<file path="src/rtl/dram_audio_fetcher.sv">
// Per-tick DRAM fetch engine for drum voice playback.
// On each audio sample tick one word-address request goes out per active voice.
// Tagged read responses are matched back to the voices still waiting on that word.
// All voice samples are then published together as one registered set.
//
// read_addr_axis: a beat transfers on a cycle where valid && ready are both high.
// Once valid rises, data, tlast and valid stay stable until that transfer happens.
// read_data_audio_axis: ready is held high after reset, so every valid cycle is one response.
module dram_audio_fetcher #(
   parameter int VOICES         = 8,
   parameter int ADDR_WIDTH     = 24,
   parameter int SAMPLE_WIDTH   = 16,
   parameter int TIMEOUT_CYCLES = 4096
) (
   input  logic                             clk_dram_ctrl,
   input  logic                             rst_dram_ctrl_n,
   input  logic                             sample_tick,
   input  logic [VOICES-1:0]                voice_active,
   input  logic [VOICES*(ADDR_WIDTH+3)-1:0] voice_sample_index,
   output logic [ADDR_WIDTH-1:0]            read_addr_axis_data,
   output logic                             read_addr_axis_valid,
   input  logic                             read_addr_axis_ready,
   output logic                             read_addr_axis_tlast,
   input  logic [ADDR_WIDTH+127:0]          read_data_audio_axis_data,
   input  logic                             read_data_audio_axis_valid,
   output logic                             read_data_audio_axis_ready,
   output logic [VOICES*SAMPLE_WIDTH-1:0]   voice_sample,
   output logic                             samples_valid,
   output logic                             fetch_timeout,
   output logic                             tick_overrun,
   output logic                             stale_drop
);

   localparam int IW = ADDR_WIDTH + 3;
   localparam int VW = (VOICES > 1) ? $clog2(VOICES) : 1;
   localparam int CW = $clog2(TIMEOUT_CYCLES + 1);

   typedef enum logic [1:0] {
      IDLE  = 2'd0,
      ISSUE = 2'd1,
      WAIT  = 2'd2,
      DONE  = 2'd3
   } state_t;

   state_t                  state_q, state_d;
   logic [VW-1:0]           v_q, v_d;
   logic [CW-1:0]           cnt_q, cnt_d;
   logic [VOICES-1:0]       act_q;
   logic [VOICES*IW-1:0]    idx_q;
   logic [VOICES-1:0]       pending_q;
   logic [VOICES-1:0]       got_q;
   logic [SAMPLE_WIDTH-1:0] shadow_q [VOICES];

   logic                    tick_accept;
   logic                    advance;
   logic                    timeout_hit;
   logic                    act_above;
   logic [VOICES-1:0]       issue_set;
   logic [VOICES-1:0]       match;
   logic [ADDR_WIDTH-1:0]   resp_addr;
   logic [127:0]            resp_data;
   logic [SAMPLE_WIDTH-1:0] resp_sample [VOICES];

   assign resp_addr   = read_data_audio_axis_data[ADDR_WIDTH+127:128];
   assign resp_data   = read_data_audio_axis_data[127:0];
   assign tick_accept = sample_tick && (state_q == IDLE);

   // Find out whether any voice above the current one still needs a request (drives tlast).
   always_comb begin
      act_above = 1'b0;
      for (int i = 0; i < VOICES; i++) begin
         if ((i > int'(v_q)) && act_q[i]) act_above = 1'b1;
      end
   end

   // Match a response against voices that were already pending, and pick each voice's lane.
   // pending_q is the registered mask, so a request issued this cycle cannot match yet.
   always_comb begin
      match = '0;
      for (int i = 0; i < VOICES; i++) begin
         resp_sample[i] = resp_data[int'(idx_q[i*IW +: 3])*SAMPLE_WIDTH +: SAMPLE_WIDTH];
         if (pending_q[i] && (idx_q[i*IW+3 +: ADDR_WIDTH] == resp_addr)) match[i] = 1'b1;
      end
      if (!read_data_audio_axis_valid || (state_q == IDLE)) match = '0;
   end

   // Next-state logic and the read-address channel outputs.
   always_comb begin
      state_d              = state_q;
      v_d                  = v_q;
      cnt_d                = cnt_q;
      advance              = 1'b0;
      timeout_hit          = 1'b0;
      issue_set            = '0;
      read_addr_axis_valid = 1'b0;
      read_addr_axis_data  = '0;
      read_addr_axis_tlast = 1'b0;
      case (state_q)
         IDLE: begin
            if (sample_tick) begin
               state_d = ISSUE;
               v_d     = '0;
               cnt_d   = '0;
            end
         end
         ISSUE: begin
            if (act_q[v_q]) begin
               read_addr_axis_valid = 1'b1;
               read_addr_axis_data  = idx_q[int'(v_q)*IW+3 +: ADDR_WIDTH];
               read_addr_axis_tlast = !act_above;
               if (read_addr_axis_ready) begin
                  issue_set[v_q] = 1'b1;
                  advance        = 1'b1;
               end
            end else begin
               advance = 1'b1;
            end
            if (advance) begin
               if (v_q == VW'(VOICES - 1)) state_d = WAIT;
               else                        v_d     = v_q + 1'b1;
            end
         end
         WAIT: begin
            if (pending_q == '0) begin
               state_d = DONE;
            end else if (cnt_q == CW'(TIMEOUT_CYCLES - 1)) begin
               state_d     = DONE;
               timeout_hit = 1'b1;
            end else begin
               cnt_d = cnt_q + 1'b1;
            end
         end
         DONE: state_d = IDLE;
         default: state_d = IDLE;
      endcase
   end

   // FSM state, voice cursor and wait counter.
   always_ff @(posedge clk_dram_ctrl or negedge rst_dram_ctrl_n) begin
      if (!rst_dram_ctrl_n) begin
         state_q <= IDLE;
         v_q     <= '0;
         cnt_q   <= '0;
      end else begin
         state_q <= state_d;
         v_q     <= v_d;
         cnt_q   <= cnt_d;
      end
   end

   // Per-tick snapshot of the voice set plus pending/got bookkeeping and response capture.
   always_ff @(posedge clk_dram_ctrl or negedge rst_dram_ctrl_n) begin
      if (!rst_dram_ctrl_n) begin
         act_q     <= '0;
         idx_q     <= '0;
         pending_q <= '0;
         got_q     <= '0;
         for (int i = 0; i < VOICES; i++) shadow_q[i] <= '0;
      end else if (tick_accept) begin
         act_q     <= voice_active;
         idx_q     <= voice_sample_index;
         pending_q <= '0;
         got_q     <= '0;
      end else begin
         pending_q <= (pending_q & ~match) | issue_set;
         got_q     <= got_q | match;
         for (int i = 0; i < VOICES; i++) begin
            if (match[i]) shadow_q[i] <= resp_sample[i];
         end
      end
   end

   // Publish the sample set when the tick closes; timed-out voices keep their last value.
   always_ff @(posedge clk_dram_ctrl or negedge rst_dram_ctrl_n) begin
      if (!rst_dram_ctrl_n) begin
         voice_sample <= '0;
      end else if (state_q == DONE) begin
         for (int i = 0; i < VOICES; i++) begin
            if (!act_q[i])     voice_sample[i*SAMPLE_WIDTH +: SAMPLE_WIDTH] <= '0;
            else if (got_q[i]) voice_sample[i*SAMPLE_WIDTH +: SAMPLE_WIDTH] <= shadow_q[i];
         end
      end
   end

   // Single-cycle status pulses and the response-channel ready.
   always_ff @(posedge clk_dram_ctrl or negedge rst_dram_ctrl_n) begin
      if (!rst_dram_ctrl_n) begin
         read_data_audio_axis_ready <= 1'b0;
         samples_valid              <= 1'b0;
         fetch_timeout              <= 1'b0;
         tick_overrun               <= 1'b0;
         stale_drop                 <= 1'b0;
      end else begin
         read_data_audio_axis_ready <= 1'b1;
         samples_valid              <= (state_q == DONE);
         fetch_timeout              <= timeout_hit;
         tick_overrun               <= sample_tick && (state_q != IDLE);
         stale_drop                 <= read_data_audio_axis_valid &&
                                       ((state_q == IDLE) || (match == '0));
      end
   end

endmodule

</file>
<file path="config.mk">
export PLATFORM = asap7
export DESIGN_NAME = dram_audio_fetcher
export DESIGN_NICKNAME = d
export VERILOG_FILES = /design/src/rtl/dram_audio_fetcher.sv
export SDC_FILE = /design/constraint.sdc
export NUM_CORES = 1
export LEC_CHECK = 0
export ABC_AREA = 1
export BUFFER_PORTS_ARGS = -buffer_cell BUFx2_ASAP7_75t_R
export CAP_MARGIN = 20
export CORE_UTILIZATION = 42
export CORNER = WC
export DETAILED_ROUTE_END_ITERATION = 7
export SLEW_MARGIN = 20
export SYNTH_ARGS = -nofsm -noshare
export SYNTH_HDL_FRONTEND = slang
export SYNTH_SLANG_ARGS = --single-unit
</file>
<file path="constraint.sdc">
# times in ps, capacitances in fF
create_clock -name clk_dram_ctrl -period 1150 [get_ports clk_dram_ctrl]
set_input_delay 230 -clock clk_dram_ctrl [delete_from_list [all_inputs] [get_ports clk_dram_ctrl]]
set_output_delay 230 -clock clk_dram_ctrl [all_outputs]
set_load 0.5 [all_outputs]
</file>
<file path="asap7_excerpts/config.mk">
# From asap7/config.mk (excerpt)
# The design's config.mk overrides what is set with ?=.
export DONT_USE_CELLS          = *x1p*_ASAP7* *xp*_ASAP7*
export DONT_USE_CELLS          += SDF* ICG*
export IO_PLACER_H             ?= M4
export IO_PLACER_V             ?= M5
export MIN_ROUTING_LAYER       ?= M2
export MIN_CLK_ROUTING_LAYER   ?= M4
export MAX_ROUTING_LAYER       ?= M7
</file>
<file path="asap7_excerpts/tech.lef">
# From asap7/lef/asap7_tech_1x_201209.lef (excerpt)
LAYER M2
  TYPE ROUTING ;
  DIRECTION HORIZONTAL ;
  WIDTH 0.018 ;
  PITCH 0.045 0.036 ;
END M2
LAYER M3
  TYPE ROUTING ;
  DIRECTION VERTICAL ;
  PITCH 0.036 ;
  WIDTH 0.018 ;
END M3
LAYER M4
  TYPE ROUTING ;
  DIRECTION HORIZONTAL ;
  PITCH 0.048 ;
  WIDTH 0.024 ;
END M4
LAYER M5
  TYPE ROUTING ;
  DIRECTION VERTICAL ;
  PITCH 0.048 ;
  WIDTH 0.024 ;
END M5
LAYER M6
  TYPE ROUTING ;
  DIRECTION HORIZONTAL ;
  PITCH 0.064 ;
  WIDTH 0.032 ;
END M6
LAYER M7
  TYPE ROUTING ;
  DIRECTION VERTICAL ;
  PITCH 0.064 ;
  WIDTH 0.032 ;
  TYPE ROUTING ;
  DIRECTION VERTICAL ;
END M7
# From asap7/lef/asap7sc7p5t_28_R_1x_220121a.lef (excerpt)
SITE asap7sc7p5t
  CLASS CORE ;
  SIZE 0.054 BY 0.270 ;
END asap7sc7p5t
</file>
<file path="asap7_excerpts/setRC.tcl">
# From asap7/setRC.tcl (excerpt)
# kohm/um and fF/um, for estimates until the routed wires are extracted.
set_layer_rc -layer M2 -resistance 4.62311E-02 -capacitance 1.84542E-01
set_layer_rc -layer M3 -resistance 3.63251E-02 -capacitance 1.53955E-01
set_layer_rc -layer M4 -resistance 2.03083E-02 -capacitance 1.89434E-01
set_layer_rc -layer M5 -resistance 1.93005E-02 -capacitance 1.71593E-01
set_layer_rc -layer M6 -resistance 1.18619E-02 -capacitance 1.76146E-01
set_layer_rc -layer M7 -resistance 1.25311E-02 -capacitance 1.47030E-01
set_wire_rc -signal -resistance 3.23151E-02 -capacitance 1.73323E-01
set_wire_rc -clock -resistance 5.13971E-02 -capacitance 1.44549E-01
</file>
<file path="asap7_excerpts/cells.lib">
/* Excerpt of the cell library that the flow read, with its values unchanged. It holds, for a
   selection of cell families, the type with the most total area after synthesis of run 1. Some
   cells of the worst setup path after synthesis of run 1 are included. Delay tables are given for
   some arcs of that path, cut to the rows and columns near its slews and loads. Where several
   tables fit an arc's edges, the slowest sets its delay; tables that set no delay on this path are
   left out. All files have the units and conditions of the first. Everything else is left out. */
/* asap7/lib/NLDM/asap7sc7p5t_AO_RVT_SS_nldm_211120.lib.gz */
library (asap7sc7p5t_AO_RVT_SS_nldm_211120) {
  delay_model : table_lookup;
  capacitive_load_unit (1,ff);
  leakage_power_unit : "1pW";
  time_unit : "1ps";
  voltage_unit : "1V";
  nom_temperature : 100;
  nom_voltage : 0.63;
  operating_conditions (PVT_0P63V_100C) {
    process : 1;
    temperature : 100;
    voltage : 0.63;
  }
  lu_table_template (delay_template_7x7_x1) {
    variable_1 : input_net_transition;
    variable_2 : total_output_net_capacitance;
  }
  cell (AO21x1_ASAP7_75t_R) {
    area : 0.08748;
    leakage_power () {
      value : 1595.57;
    }
    pin (Y) {
      direction : output;
      function : "(A1 * A2) + (B)";
      timing () {
        related_pin : "B";
        timing_sense : positive_unate;
        timing_type : combinational;
        when : "(!A1 * A2)";
        cell_fall (delay_template_7x7_x1) {
          index_1 ("10, 20");
          index_2 ("0.72, 1.44");
          values ( \
            "32.5565, 37.1781", \
            "34.9007, 39.5338" \
          );
        }
      }
    }
    pin (A1) {
      direction : input;
      capacitance : 0.514506;
    }
    pin (A2) {
      direction : input;
      capacitance : 0.528252;
    }
    pin (B) {
      direction : input;
      capacitance : 0.529141;
    }
  }
}
/* asap7/lib/NLDM/asap7sc7p5t_INVBUF_RVT_SS_nldm_220122.lib.gz */
library (asap7sc7p5t_INVBUF_RVT_SS_nldm_211120) {
  lu_table_template (delay_template_7x7_x1) {
    variable_1 : input_net_transition;
    variable_2 : total_output_net_capacitance;
  }
  cell (BUFx2_ASAP7_75t_R) {
    area : 0.0729;
    pin (Y) {
      direction : output;
      function : "A";
      timing () {
        related_pin : "A";
        timing_sense : positive_unate;
        timing_type : combinational;
        cell_fall (delay_template_7x7_x1) {
          index_1 ("10, 20, 40, 80");
          index_2 ("1.44, 2.88, 5.76");
          values ( \
            "29.3422, 33.9744, 41.8852", \
            "32.9584, 37.607, 45.5072", \
            "39.9892, 44.6455, 52.5143", \
            "51.0861, 56.051, 64.2226" \
          );
        }
      }
    }
    pin (A) {
      direction : input;
      capacitance : 0.5065;
    }
  }
  cell (INVx2_ASAP7_75t_R) {
    area : 0.05832;
    pin (Y) {
      direction : output;
      function : "!A";
      timing () {
        related_pin : "A";
        timing_sense : negative_unate;
        timing_type : combinational;
        cell_fall (delay_template_7x7_x1) {
          index_1 ("40, 80");
          index_2 ("1.44, 2.88");
          values ( \
            "17.0873, 22.8326", \
            "23.0666, 31.2309" \
          );
        }
      }
    }
    pin (A) {
      direction : input;
      capacitance : 1.10936;
    }
  }
  cell (INVx4_ASAP7_75t_R) {
    area : 0.08748;
    pin (Y) {
      direction : output;
      function : "!A";
      timing () {
        related_pin : "A";
        timing_sense : negative_unate;
        timing_type : combinational;
        cell_fall (delay_template_7x7_x1) {
          index_1 ("40, 80");
          index_2 ("5.76, 11.52");
          values ( \
            "22.9865, 31.6428", \
            "31.2518, 43.417" \
          );
        }
      }
    }
    pin (A) {
      direction : input;
      capacitance : 2.17094;
    }
  }
}
/* asap7/lib/NLDM/asap7sc7p5t_OA_RVT_SS_nldm_211120.lib.gz */
library (asap7sc7p5t_OA_RVT_SS_nldm_211120) {
  lu_table_template (delay_template_7x7_x1) {
    variable_1 : input_net_transition;
    variable_2 : total_output_net_capacitance;
  }
  cell (OA211x2_ASAP7_75t_R) {
    area : 0.11664;
    pin (Y) {
      direction : output;
      function : "(A1 * B * C) + (A2 * B * C)";
      timing () {
        related_pin : "A1";
        timing_sense : positive_unate;
        timing_type : combinational;
        cell_fall (delay_template_7x7_x1) {
          index_1 ("5, 10, 20, 40");
          index_2 ("1.44, 2.88");
          values ( \
            "48.7493, 54.8439", \
            "49.9649, 56.0692", \
            "52.2261, 58.3237", \
            "56.8861, 62.9885" \
          );
        }
      }
    }
    pin (A1) {
      direction : input;
      capacitance : 0.452518;
    }
    pin (A2) {
      direction : input;
      capacitance : 0.481403;
    }
    pin (B) {
      direction : input;
      capacitance : 0.364942;
    }
    pin (C) {
      direction : input;
      capacitance : 0.375156;
    }
  }
  cell (OA21x2_ASAP7_75t_R) {
    area : 0.10206;
    leakage_power () {
      value : 2495.68;
    }
    pin (Y) {
      direction : output;
      function : "(A1 * B) + (A2 * B)";
    }
    pin (A1) {
      direction : input;
      capacitance : 0.513005;
    }
    pin (A2) {
      direction : input;
      capacitance : 0.542924;
    }
    pin (B) {
      direction : input;
      capacitance : 0.531608;
    }
  }
}
/* asap7/lib/NLDM/asap7sc7p5t_SEQ_RVT_SS_nldm_220123.lib */
library (asap7sc7p5t_SEQ_RVT_SS_nldm_220123) {
  lu_table_template (delay_template_7x7) {
    variable_1 : input_net_transition;
    variable_2 : total_output_net_capacitance;
  }
  cell (DFFASRHQNx1_ASAP7_75t_R) {
    area : 0.37908;
    leakage_power () {
      value : 4004.39;
    }
    pin (QN) {
      direction : output;
      function : "IQN";
      timing () {
        related_pin : "CLK";
        timing_sense : non_unate;
        timing_type : rising_edge;
        cell_rise (delay_template_7x7) {
          index_1 ("5, 10, 20");
          index_2 ("0.72, 1.44, 2.88");
          values ( \
            "75.4111, 83.5419, 97.0244", \
            "77.2531, 85.3986, 98.8772", \
            "80.9714, 89.1247, 102.605" \
          );
        }
      }
    }
    pin (CLK) {
      direction : input;
      capacitance : 0.433982;
    }
    pin (D) {
      direction : input;
      capacitance : 0.527811;
    }
    pin (RESETN) {
      direction : input;
      capacitance : 0.704025;
    }
    pin (SETN) {
      direction : input;
      capacitance : 1.02641;
    }
    ff (IQN,IQNN) {
      clear : "!SETN";
      clocked_on : "CLK";
      next_state : "!D";
      preset : "!RESETN";
    }
  }
}
/* asap7/lib/NLDM/asap7sc7p5t_SIMPLE_RVT_SS_nldm_211120.lib.gz */
library (asap7sc7p5t_SIMPLE_RVT_SS_nldm_211120) {
  lu_table_template (delay_template_7x7_x1) {
    variable_1 : input_net_transition;
    variable_2 : total_output_net_capacitance;
  }
  cell (NAND2x2_ASAP7_75t_R) {
    area : 0.1458;
    pin (Y) {
      direction : output;
      function : "(!A) + (!B)";
      timing () {
        related_pin : "B";
        timing_sense : negative_unate;
        timing_type : combinational;
        cell_rise (delay_template_7x7_x1) {
          index_1 ("10, 20, 40");
          index_2 ("5.76, 11.52, 23.04");
          values ( \
            "28.5666, 47.2106, 84.1938", \
            "32.0957, 50.7864, 87.796", \
            "39.4848, 58.0699, 95.0399" \
          );
        }
      }
    }
    pin (A) {
      direction : input;
      capacitance : 1.79122;
    }
    pin (B) {
      direction : input;
      capacitance : 1.91095;
    }
  }
  cell (NOR2x1_ASAP7_75t_R) {
    area : 0.08748;
    leakage_power () {
      value : 1352.53;
    }
    pin (Y) {
      direction : output;
      function : "(!A * !B)";
    }
    pin (A) {
      direction : input;
      capacitance : 0.940205;
    }
    pin (B) {
      direction : input;
      capacitance : 0.955654;
    }
  }
}
</file>
## Word-level counts from Yosys, hierarchy flattened

Index checks and enable logic that the tools add are counted.

| operators by class | value |
|---|---|
| $lt $le $gt $ge | 9 |
| multipliers | 1 |
| equality and inequality tests | 28 |
| muxes and demuxes | 67 |
| reductions and logical operators | 48 |
| $add $sub $neg | 3 |
| shifts and indexed selects | 9 |
| bitwise operators | 5 |

Operators by type and width:

| cell | number |
|---|---|
| variable part select 128 x 8 -> 16 bit | 8 |
| 2-to-1 mux 16 bit | 16 |
| variable part select 216 x 10 -> 24 bit | 1 |
| == test 24 bit | 8 |
| 2-to-1 mux 24 bit | 2 |
| 2-to-1 mux 8 bit | 6 |
| 2-to-1 mux 13 bit | 3 |
| AND reduction 2 bit | 16 |
| 2-to-1 mux 1 bit | 27 |
| case mux 13 bit (2 select lines) | 1 |
| logical AND 1 bit | 19 |
| logical NOT 8 bit | 2 |
| inequality test 2 x 1 -> 1 bit (second input constant) | 8 |
| bitwise OR 8 bit | 2 |
| adder 13 x 1 -> 13 bit (second input constant) | 1 |
| == test 13 x 12 -> 1 bit (second input constant) | 1 |
| greater-than comparator 3 bit (first input constant) | 4 |
| inequality test 2 bit (second input constant) | 6 |
| AND reduction 4 bit | 3 |
| 2-to-1 mux 2 bit | 5 |
| adder 8 x 2 -> 9 bit (second input constant) | 1 |
| 2-to-1 mux 3 bit | 3 |
| AND 8 bit | 1 |
| multiplier 3 x 5 -> 8 bit (second input constant) | 1 |
| 19 further kinds | 25 |

| word-level totals | value |
|---|---|
| bits in registers | 519 |

## Longest topological paths before layout

Gate-level depths: netlist of run 1.

| depth | value |
|---|---|
| depth in word-level cells | 12 |
| mapped depth | 11 |

## Worst setup path before layout of run 1

OpenSTA, ideal clock, no wires.

| path | value |
|---|---|
| path type | reg2out |
| start | reg v_q[0] |
| end | out read_addr_axis_data[14] |
| cell stages (with the launch flop) | 10 |
| arrival | 418.1 ps |
| buffers on the path | 3 |
| path slack | 501.9 ps |
| data required time | 920.0 ps |
| cell sequence | DFFASRHQNx1 BUFx3 INVx4 NAND2x2 INVx2 BUFx2 AO22x1 AO21x1 OA211x2 BUFx2 |

| on the way | value |
|---|---|
| longest elaborated chain between the ends | 5 |
| elaborated cells between the ends (all ways) | 7 |

Ends and longest elaborated chain:

| what | line | text |
|---|---|---|
| from (decl) | 46 | `logic [VW-1:0] v_q, v_d;` |
| from (signal assigned) | 146 | `v_q <= v_d;` |
| multiplier 3 x 5 -> 8 bit | 109 | `read_addr_axis_data = idx_q[int'(v_q)*IW+3 +: ADDR_WIDTH];` |
| adder 8 x 2 -> 9 bit | 109 |  |
| variable part select 216 x 10 -> 24 bit | 109 |  |
| 2-to-1 mux 24 bit * | 107 | `if (act_q[v_q]) begin` |
| 2-to-1 mux 24 bit * | 98 | `case (state_q)` |
| to (decl) | 20 | `output logic [ADDR_WIDTH-1:0] read_addr_axis_data,` |

Every way passes the cells marked *; elsewhere a longest branch is shown, timed or not. The select of a mux whose other input is x is not followed.

## Worst setup path in the final report of run 1

| path | value |
|---|---|
| start | reg act_q[0] |
| end | out read_addr_axis_data[18] |

| on the way | value |
|---|---|
| longest elaborated chain between the ends | 4 |

Ends and longest elaborated chain:

| what | line | text |
|---|---|---|
| from (decl) | 48 | `logic [VOICES-1:0] act_q;` |
| from (signal assigned) | 160 | `act_q <= voice_active;` |
| binary-select mux 1 bit (select 3 bit) | 107 |  |
| 2-to-1 mux 1 bit (implied by the code) | 107 |  |
| 2-to-1 mux 24 bit | 107 |  |
| 2-to-1 mux 24 bit | 98 |  |

Every way passes these cells. The select of a mux whose other input is x is not followed.

## Cells and area after synthesis of run 1, for the excerpt's cell types

Cells by type:

| cell | number | total area (um^2) |
|---|---|---|
| DFFASRHQNx1 | 519 | 196.743 |
| OA21x2 | 1272 | 129.820 |
| AO21x1 | 440 | 38.491 |
| NOR2x1 | 391 | 34.205 |
| BUFx2 | 305 | 22.234 |
| OA211x2 | 15 | 1.750 |
| NAND2x2 | 6 | 0.875 |
| INVx2 | 9 | 0.525 |
| INVx4 | 1 | 0.087 |
| other types (30) | 1473 | 138.087 |
| all cells | 4431 | 562.817 |

## Slew, load and delay along the worst setup path after synthesis of run 1

OpenSTA, ideal clock, no wires.

| launch | value |
|---|---|
| path type | reg2out |
| launch clock arrival | 0.0 ps |

Arcs:

| cell | pins | edge in and out | input transition (ps) | load (fF) | cell delay (ps) |
|---|---|---|---|---|---|
| DFFASRHQNx1 | CLK to QN | rise to rise | 0.0 | 0.59 | 72.1 |
| BUFx3 | A to Y | rise to rise | 27.8 | 9.27 | 47.9 |
| INVx4 | A to Y | rise to fall | 49.8 | 8.53 | 29.6 |
| NAND2x2 | B to Y | fall to rise | 32.1 | 7.54 | 42.3 |
| INVx2 | A to Y | rise to fall | 65.6 | 2.53 | 26.5 |
| BUFx2 | A to Y | fall to fall | 27.9 | 5.33 | 47.1 |
| AO22x1 | A1 to Y | fall to fall | 33.5 | 0.53 | 43.9 |
| AO21x1 | B to Y | fall to fall | 16.2 | 0.45 | 32.3 |
| OA211x2 | A1 to Y | fall to fall | 13.1 | 0.51 | 46.7 |
| BUFx2 | A to Y | fall to fall | 19.7 | 0.50 | 29.8 |

| end of the path | value |
|---|---|
| arrival | 418.1 ps |
| data required time | 920.0 ps |
| path slack | 501.9 ps |

==> results of run 1 <==
==> registers in the layout, summed over array words and instances, names as in the netlist, 2 cells and up <==
signal / count
pending_q: 8
voice_sample: 128
cnt_q: 13
shadow_q: 128
idx_q: 216
act_q: 8
v_q: 3
got_q: 8
state_q: 2
==> layer usage <==
metal | wire length [um] | vias up
M3 | 9390 | 4336
M1 | - | 16300
M4 | 3270 | 690
M2 | 6650 | 26700
M7 | 62 | -
M5 | 1050 | 31
M6 | 23 | 16
==> synth_stat cells, types with 9 or more instances <==
library cell	n	area, um^2
AND3x1	61	5.34
NAND3x1	16	2.57
OAI21x1	163	19.0
OA22x2	20	2.92
OA211x2	15	1.75
XNOR2x2	27	4.33
AOI22x1	50	7.29
AND4x1	18	1.84
NOR2x1	391	34.2
BUFx3	25	2.19
AOI211x1	14	2.45
AND2x2	100	8.75
AOI21x1	55	6.42
NAND2x1	265	23.2
AO22x1	17	2.23
OR3x1	121	10.6
AO21x1	440	38.5
BUFx6f	13	1.90
OAI22x1	64	9.33
XOR2x2	24	3.85
OA21x2	1272	130
BUFx2	305	22.2
INVx1	368	16.1
NOR3x1	30	4.81
INVx2	9	0.525
DFFASRHQNx1	519	197
==> layout make-up <==
class | instances | area, um^2
tie cells | 520 | 22.7
clock inverters | 10 | 1.27
well taps | 338 | 9.86
multi-input cells | 3180 | 322
clock buffers | 51 | 12.6
flip-flops and latches | 519 | 197
fillers | 7409 | 701
inverters | 383 | 17.3
repair buffers | 630 | 48.9
==> logic make-up (layout without fill, tap and decap cells) <==
group | Yosys count | in the layout | synth area share (%)
AO/OA/AOI/OAI | 2111 | 2111 | 39.1
XOR/XNOR | 51 | 51 | 1.45
buffers and inverters | 731 | 1074 | 7.87
flip-flops | 519 | 519 | 35.0
other | 1 | 520 | 0.00777
AND/OR/NAND/NOR | 1018 | 1018 | 16.6
==> power breakdown <==
part           internal (mW)  switching, mW
logic                  0.878          0.809
registers              0.529          0.186
clock network          0.181          0.158
==> metrics by stage <==
| step | cells | instance area (um^2) | setup WS [ps] |
|---|---|---|---|
| after global placement | 5554 | 614 | 220 |
| after floorplan | 4950 | 586 | 502 |
| after global routing | 5631 | 631 | 18.6 |
| after detailed placement | 5560 | 615 | 217 |
| final | 5631 | 631 | 53.1 |
| after CTS | 5621 | 629 | 58.3 |
==> cell usage in the layout, fill, tap and decap left out, drive strengths merged, types with 50 or more instances in the layout <==
cell | synthesis | final
AOI21 | 55 | 55
BUF | 348 | 681
AOI22 | 50 | 50
OA21 | 1272 | 1272
AND2 | 100 | 100
OR3 | 121 | 121
DFFASRHQN | 519 | 519
AO21 | 440 | 440
NAND2 | 271 | 271
NOR2 | 394 | 394
TIEHI | 1 | 520
INV | 383 | 392
AND3 | 61 | 61
OAI21 | 163 | 163
OAI22 | 64 | 64
==> worst max-delay path by stage <==
stage | depth (start not counted) | endpoint | from | slack [ps]
2_1_floorplan | 9 | read_addr_axis_data[14] | v_q[0] | 502
3_3_place_gp | 7 | read_addr_axis_data[18] | act_q[0] | 220
3_5_place_dp | 8 | read_addr_axis_data[18] | v_q[0] | 217
4_1_cts | 8 | read_addr_axis_data[18] | v_q[0] | 58
5_1_grt | 7 | read_addr_axis_data[18] | act_q[0] | 19
6_report | 7 | read_addr_axis_data[18] | act_q[0] | 53
==> results.toml, run 1 <==
[run_status]
run_status = "finished, final reports clean"

[floorplan]
core_um2 = 1330
io-pin-count = 540
std_cell_rows = 135
die-area_um2 = 1490
die_x_um = 38.6
start_util_pct = 42.2
die_h_um = 38.6

[critical_path]
crit_required_ps = 920
path_buf_inv = 2
cpMaxStageDelayCell = "DFFASRHQNx1"
endpoint_kind = "output pin"
crit_family = "compound AO/OA/AOI/OAI gates"
slowest_delay_ps = 184
cp.arrival_ps = 867
cp_cell_sequence = "NOR2x1 -> OAI21x1 -> AOI21x1 -> OAI21x1 -> INVx1 -> OA211x2 -> BUFx2"
rr_startpoint = "state_q[0]"
cp_max_fo = 19
startpoint_type = "flip-flop"
regToRegSetupSlack_ps = 398
setup.worst_path.class = "reg -> out"
r2r_end = "idx_q[15]"
crit_top_cell = "OAI21x1"
reg2regPathDepth = 6

[placed_design]
dpl.hpwl_um = 14900
place_congestion = 0.655
numPortBuffers = 539

[yosys]
synth_warnings = 1
ys_seq_elements = 519
avgSynthCellArea_um2 = 0.127
yosysSeqAreaShare_pct = 35.0
ys_types = 39
syn_area_um2 = 563
synth_cells = 4431
synthArstFlopShare_pct = 100
ys.flop_type = "DFFASRHQNx1"

[drt]
drc_errors = 0
wire_per_inst_um = 3.63
dr.pass1.iters = 4
drtAntennaViolNets = 0
drtIter0Drc = 1346
vias_per_cell = 8.54
vias = 48100
routed_wirelength_um = 20400

[timing]
fin_crit_ps = 1097
whs_ps = 81.1
slew_violations = 0
final_hold_viol_count = 0
tns_ps = 0
fin_crit_sh_pct = 95.4
worst_slew_pin_slew_ps = 262
timing.fmax_ghz = 0.912
slew-limit-headroom_pct = 18.2
setup_viol = 0
clock-skew-final_ps = 13.5
rsz0062_at_grt = "no"

[layout]
nets = 5649
finish.utilization_pct = 47.4
area_growth_pct = 12.1
drive_gt1_share_pct = 41.4
antenna_cells = 0

[global_routing]
gr-usage-m4_pct = 6.33
grt_pass1_vias = 39600
grt_use_total_pct = 15.8
grt_pass1_wl_um = 27700
busiest_layer = "M2"
grt_util_m3_pct = 30.6
grt_max_degree = 92
grt-ovfl-total = 0
groute.layer.m2.usage_pct = 35.7

[clock_tree]
tritoncts = "done"
htreeDepth = 2
cts_hold_repair.buffers = 0
cts-resized-gates = 0
cts_buffers = 34
cts.clk_slew.worst_paths_ps = 23
clockRootBuffer = "BUFx8"
post-cts-setup-buffer-count = 0
clock_path_buffers = 3
clock-sinks = 519
clk_latency_ps = 141

[run]
maxCapViolations = 0

[power]
powerDensity_nw_per_um2 = 4350
p_leak_nw = 6690
ir_drop_uv = 1680
total_power_mw = 2.75

[hold_path]
hold_depth = 1
min_to = "voice_sample[55]"
hold_class = "reg -> reg"
hp-start = "voice_sample[55]"
(Power assumes the default switching activity.)
==> run 2: changes to the inputs <==
--- a/config.mk
+++ b/config.mk
@@ -11,6 +11,7 @@
 export CORE_UTILIZATION = 42
 export CORNER = WC
 export DETAILED_ROUTE_END_ITERATION = 7
+export PLACE_DENSITY = 0.62
 export SLEW_MARGIN = 20
 export SYNTH_ARGS = -nofsm -noshare
 export SYNTH_HDL_FRONTEND = slang
==> results.toml, run 2 (synthesis gave the netlist of run 1 again) <==
[run_status]
run_status = "finished, final reports clean"

[floorplan]
die-area_um2 = 1490
core_um2 = 1330
io-pin-count = 540
die_x_um = 38.6
die_h_um = 38.6
std_cell_rows = 135
start_util_pct = 42.2

[critical_path]
startpoint_type = "flip-flop"
rr_startpoint = "state_q[0]"
cpMaxStageDelayCell = "DFFASRHQNx1"
setup.worst_path.class = "reg -> out"
r2r_end = "cnt_q[9]"
crit_required_ps = 920
cp_max_fo = 16
reg2regPathDepth = 8
path_buf_inv = 3
crit_family = "compound AO/OA/AOI/OAI gates"
cp.arrival_ps = 860
slowest_delay_ps = 158
endpoint_kind = "output pin"
crit_top_cell = "OAI21x1"
cp_cell_sequence = "INVx4 -> NOR2x1 -> OAI21x1 -> AOI21x1 -> OAI21x1 -> INVx1 -> OA211x2 -> BUFx2"
regToRegSetupSlack_ps = 418

[power]
p_sw_mw = 1.15
p_int_mw = 1.58
powerDensity_nw_per_um2 = 4330
p_comb_share_pct = 61.5
power.share.switching_pct = 41.9
ir_drop_uv = 1590
seq_power_share_pct = 26.2
p_leak_nw = 6720
p_clk_share_pct = 12.2
total_power_mw = 2.74

[global_routing]
grt_pass1_vias = 40000
grt_use_total_pct = 15.7
grt-ovfl-total = 0
grt_max_degree = 94
grt_pass1_wl_um = 27600

[timing]
tns_ps = 0
setup_viol = 0
final_hold_viol_count = 0
clock-skew-final_ps = 17.2
fin_crit_sh_pct = 94.8
rsz0062_at_grt = "no"
fin_crit_ps = 1090
worst_slew_pin_slew_ps = 256
slew-limit-headroom_pct = 20.1
timing.fmax_ghz = 0.917
slew_violations = 0

[run]
maxCapViolations = 0

[drt]
dr.pass1.iters = 5
m4_length_um = 3400
drtAntennaViolNets = 0
m3_length_um = 9200
vias_per_cell = 8.51
routed_wirelength_um = 20300
drc_errors = 0
wire_per_inst_um = 3.60
vias = 48000
drtIter0Drc = 1327
wl_m2_um = 6440

[layout]
final_cell_mix = "OA21x2, BUFx2, TIEHIx1"
area_growth_pct = 12.5
nets = 5660
top_regs = "idx_q: 216 flops, shadow_q: 128 flops, voice_sample: 128 flops"
fin_cells = 5639
regMostFlops = "idx_q"
largest_register_ff_count = 216
final_common_cell = "OA21x2"
drive_gt1_share_pct = 41.5
antenna_cells = 0

[clock_tree]
cts_hold_repair.buffers = 0
cts-resized-gates = 0
clock_path_buffers = 3
cts.clk_slew.worst_paths_ps = 26
clk_latency_ps = 146
tritoncts = "done"
htreeDepth = 2
cts_buffers = 34
clock-sinks = 519
post-cts-setup-buffer-count = 0
clockRootBuffer = "BUFx8"

[hold_path]
hold_depth = 1
min_to = "voice_sample[53]"
hold_class = "reg -> reg"
hp-start = "voice_sample[53]"

[placed_design]
place_congestion = 0.642
dpl.hpwl_um = 14800
dp_cells = 5561
numPortBuffers = 539
[run 2: layout make-up]
| type | instances | area (um^2) |
|---|---|---|
| clock inverters | 10 | 2.10 |
| fillers | 7380 | 699 |
| inverters | 383 | 17.3 |
| repair buffers | 641 | 50.6 |
| multi-input cells | 3180 | 322 |
| well taps | 338 | 9.86 |
| clock buffers | 48 | 12.0 |
| tie cells | 520 | 22.7 |
| flip-flops and latches | 519 | 197 |
[run 2: per-stage QoR]
| step | setup slack, ps | instance area [um^2] | hold slack, ps | utilization [%] |
|---|---|---|---|---|
| 2_1_floorplan | 502 | 586 | 79.1 | - |
| 3_3_place_gp | 243 | 614 | 81.7 | 46.1 |
| 3_5_place_dp | 237 | 615 | 82.5 | 46.1 |
| 4_1_cts | 73.0 | 629 | 82.3 | 47.2 |
| 5_1_grt | 38.3 | 633 | 83.8 | 47.5 |
| 6_report | 59.6 | 633 | 81.2 | 47.5 |
[run 2: worst max-delay path by stage]
stage                              end  slack, ps  depth (start not counted)  startpoint
2_1_floorplan  read_addr_axis_data[14]        502                          9      v_q[0]
3_3_place_gp   read_addr_axis_data[18]        243                          8      v_q[0]
3_5_place_dp   read_addr_axis_data[18]        237                          8      v_q[0]
4_1_cts        read_addr_axis_data[18]         73                          8      v_q[0]
5_1_grt        read_addr_axis_data[18]         38                          8      v_q[0]
6_report       read_addr_axis_data[18]         60                          8      v_q[0]
[run 2: metal layers]
metal | GRT usage [%] | vias to the layer above | part of all wire, %
M1 | - | 16300 | -
M2 | 35.1 | 26500 | 32
M3 | 30.1 | 4375 | 45
M4 | 6.67 | 752 | 17
M5 | 5.33 | 54 | 5.5
M6 | 0.00414 | 22 | 0.079
M7 | 0.681 | - | 0.51
[run 2: power groups by stage]
stage	registers (mW)	clock network (mW)	logic, mW
floorplan	0.656	0	1.45
detailed placement	0.723	0	1.65
global placement	0.723	0	1.64
CTS	0.716	0.338	1.66
global route	0.723	0.352	1.75
finish	0.719	0.335	1.69
[run 2: worst register-to-register path: cells and delay by family, from the launching register on]
| family | cells | stage delay [ps] |
|---|---|---|
| simple gates | 4 | 230 |
| compound gates | 2 | 185 |
| buf+inv | 2 | 139 |
| flops | 1 | 138 |
==> run 3: changes to the inputs <==
--- a/config.mk
+++ b/config.mk
@@ -12,6 +12,7 @@
 export CORNER = WC
 export DETAILED_ROUTE_END_ITERATION = 7
 export PLACE_DENSITY = 0.62
+export REMOVE_ABC_BUFFERS = 1
 export SLEW_MARGIN = 20
 export SYNTH_ARGS = -nofsm -noshare
 export SYNTH_HDL_FRONTEND = slang
==> results.toml, run 3 (synthesis gave the netlist of run 1 again) <==
[timing]
worst_slew_pin_slew_ps = 261
whs_ps = 72.4
slew_violations = 0
fin_crit_sh_pct = 93.6
final_hold_viol_count = 0
fin_crit_ps = 1077
timing.fmax_ghz = 0.929
setup_viol = 0
slew-limit-headroom_pct = 18.3
setup_slack_ps = 73.0
rsz0062_at_grt = "no"
clock-skew-final_ps = 22.3

[layout]
nets = 5641
largest_register_ff_count = 216
fin_cells = 5623
final_common_cell = "OA21x2"
antenna_cells = 0
fin_area_um2 = 632
regMostFlops = "idx_q"
finish.utilization_pct = 47.4
drive_gt1_share_pct = 41.5
final_cell_mix = "OA21x2, BUFx2, TIEHIx1"
top_regs = "idx_q: 216 flops, shadow_q: 128 flops, voice_sample: 128 flops"
area_growth_pct = 12.2

[placed_design]
dp_cells = 5549
dpl-instance-area_um2 = 614
numPortBuffers = 539
dpl.hpwl_um = 14300
place_congestion = 0.621
preCtsSetupSlack_ps = 249

[drt]
wl_m2_um = 6520
vias_per_cell = 8.53
routed_wirelength_um = 19300
drtAntennaViolNets = 0
m3_length_um = 9440
dr.max_layer_used = "M7"
dr.pass1.iters = 4
drc_errors = 0
drtIter0Drc = 1061
vias = 47900
wire_per_inst_um = 3.42
m4_length_um = 2500

[global_routing]
grt_use_total_pct = 14.8
grt_max_degree = 106
grt-ovfl-total = 0
grt_pass1_wl_um = 26700
grt_pass1_vias = 40000

[hold_path]
hold_class = "in -> async"

[floorplan]
die-area_um2 = 1490
die_h_um = 38.6
io-pin-count = 540
start_util_pct = 42.2
die_x_um = 38.6
core_um2 = 1330
std_cell_rows = 135

[critical_path]
cp-startpoint = "v_q[0]"
critPathCapture = "read_addr_axis_data[18]"
cp.arrival_ps = 847
crit_required_ps = 920
cp_max_fo = 16
endpoint_kind = "output pin"
r2r_end = "cnt_q[6]"
startpoint_type = "flip-flop"
regToRegSetupSlack_ps = 419
setup.worst_path.class = "reg -> out"
reg2regPathDepth = 8
rr_startpoint = "state_q[0]"

[clock_tree]
clock-sinks = 519
htreeDepth = 1
clk_latency_ps = 161
clock_path_buffers = 3
post-cts-setup-buffer-count = 0
cts-resized-gates = 0
clockRootBuffer = "BUFx8"
cts_buffers = 31
cts.clk_slew.worst_paths_ps = 28
cts_hold_repair.buffers = 0
tritoncts = "done"

[power]
p_comb_share_pct = 61.9
ir_drop_uv = 2050
p_clk_share_pct = 12.2
p_int_mw = 1.59
p_sw_mw = 1.17
powerDensity_nw_per_um2 = 4380
p_leak_nw = 6700
seq_power_share_pct = 25.9
power.share.switching_pct = 42.3

[run]
maxCapViolations = 0

[run_status]
run_status = "finished, final reports clean"
## run 3: changes by cell type in the layout (fill, tap and decap cells not counted), sizes merged
cell,delta
INV,+6
CKINVDC,-2
BUF,-20
## run 3: power by group through the flow
stage	Sequential, mW	Combinational (mW)	Clock [mW]
CTS	0.714	1.67	0.341
finish	0.717	1.71	0.339
detailed placement	0.720	1.67	0
global route	0.720	1.77	0.354
global placement	0.721	1.66	0
floorplan	0.740	1.42	0
## run 3: worst min-delay path by stage
stage                             to  cells after the start              from
detailed placement  voice_sample[60]                      1  voice_sample[60]
CTS                 voice_sample[11]                      1  voice_sample[11]
global route                idx_q[1]                      1   rst_dram_ctrl_n
global placement    voice_sample[55]                      1  voice_sample[55]
floorplan            voice_sample[0]                      1   voice_sample[0]
finish                      idx_q[1]                      1   rst_dram_ctrl_n
## run 3: metrics by stage
step | power, mW | TNS [ps]
final | 2.77 | 0
after global routing | 2.85 | 0
after CTS | 2.73 | 0
after detailed placement | 2.39 | 0
after global placement | 2.38 | 0
after floorplan | 2.16 | -477534
## run 3: critical path, cell delays in order, from the launching register on
cell and delay, ps:
DFFASRHQNx1 158, INVx4 55, NOR2x1 29, OAI21x1 28, AOI21x1 26, OAI21x1 24, BUFx2 89, INVx1 122
OA211x2 108, BUFx2 33
## run 3: layout make-up
cell class	count	area, um^2
fillers	7230	701
clock inverters	14	1.78
clock buffers	44	11.9
flip-flops and latches	519	197
repair buffers	625	49.4
multi-input cells	3180	322
tie cells	520	22.7
inverters	383	17.4
well taps	338	9.86
## run 3: layer usage
layer / global-route usage (%) / up-vias
M4: 4.49 / 555
M3: 30.9 / 3940
M1: - / 16300
M5: 3.50 / 8
M7: 0.0223 / -
M6: 0 / 2
M2: 33.5 / 27200
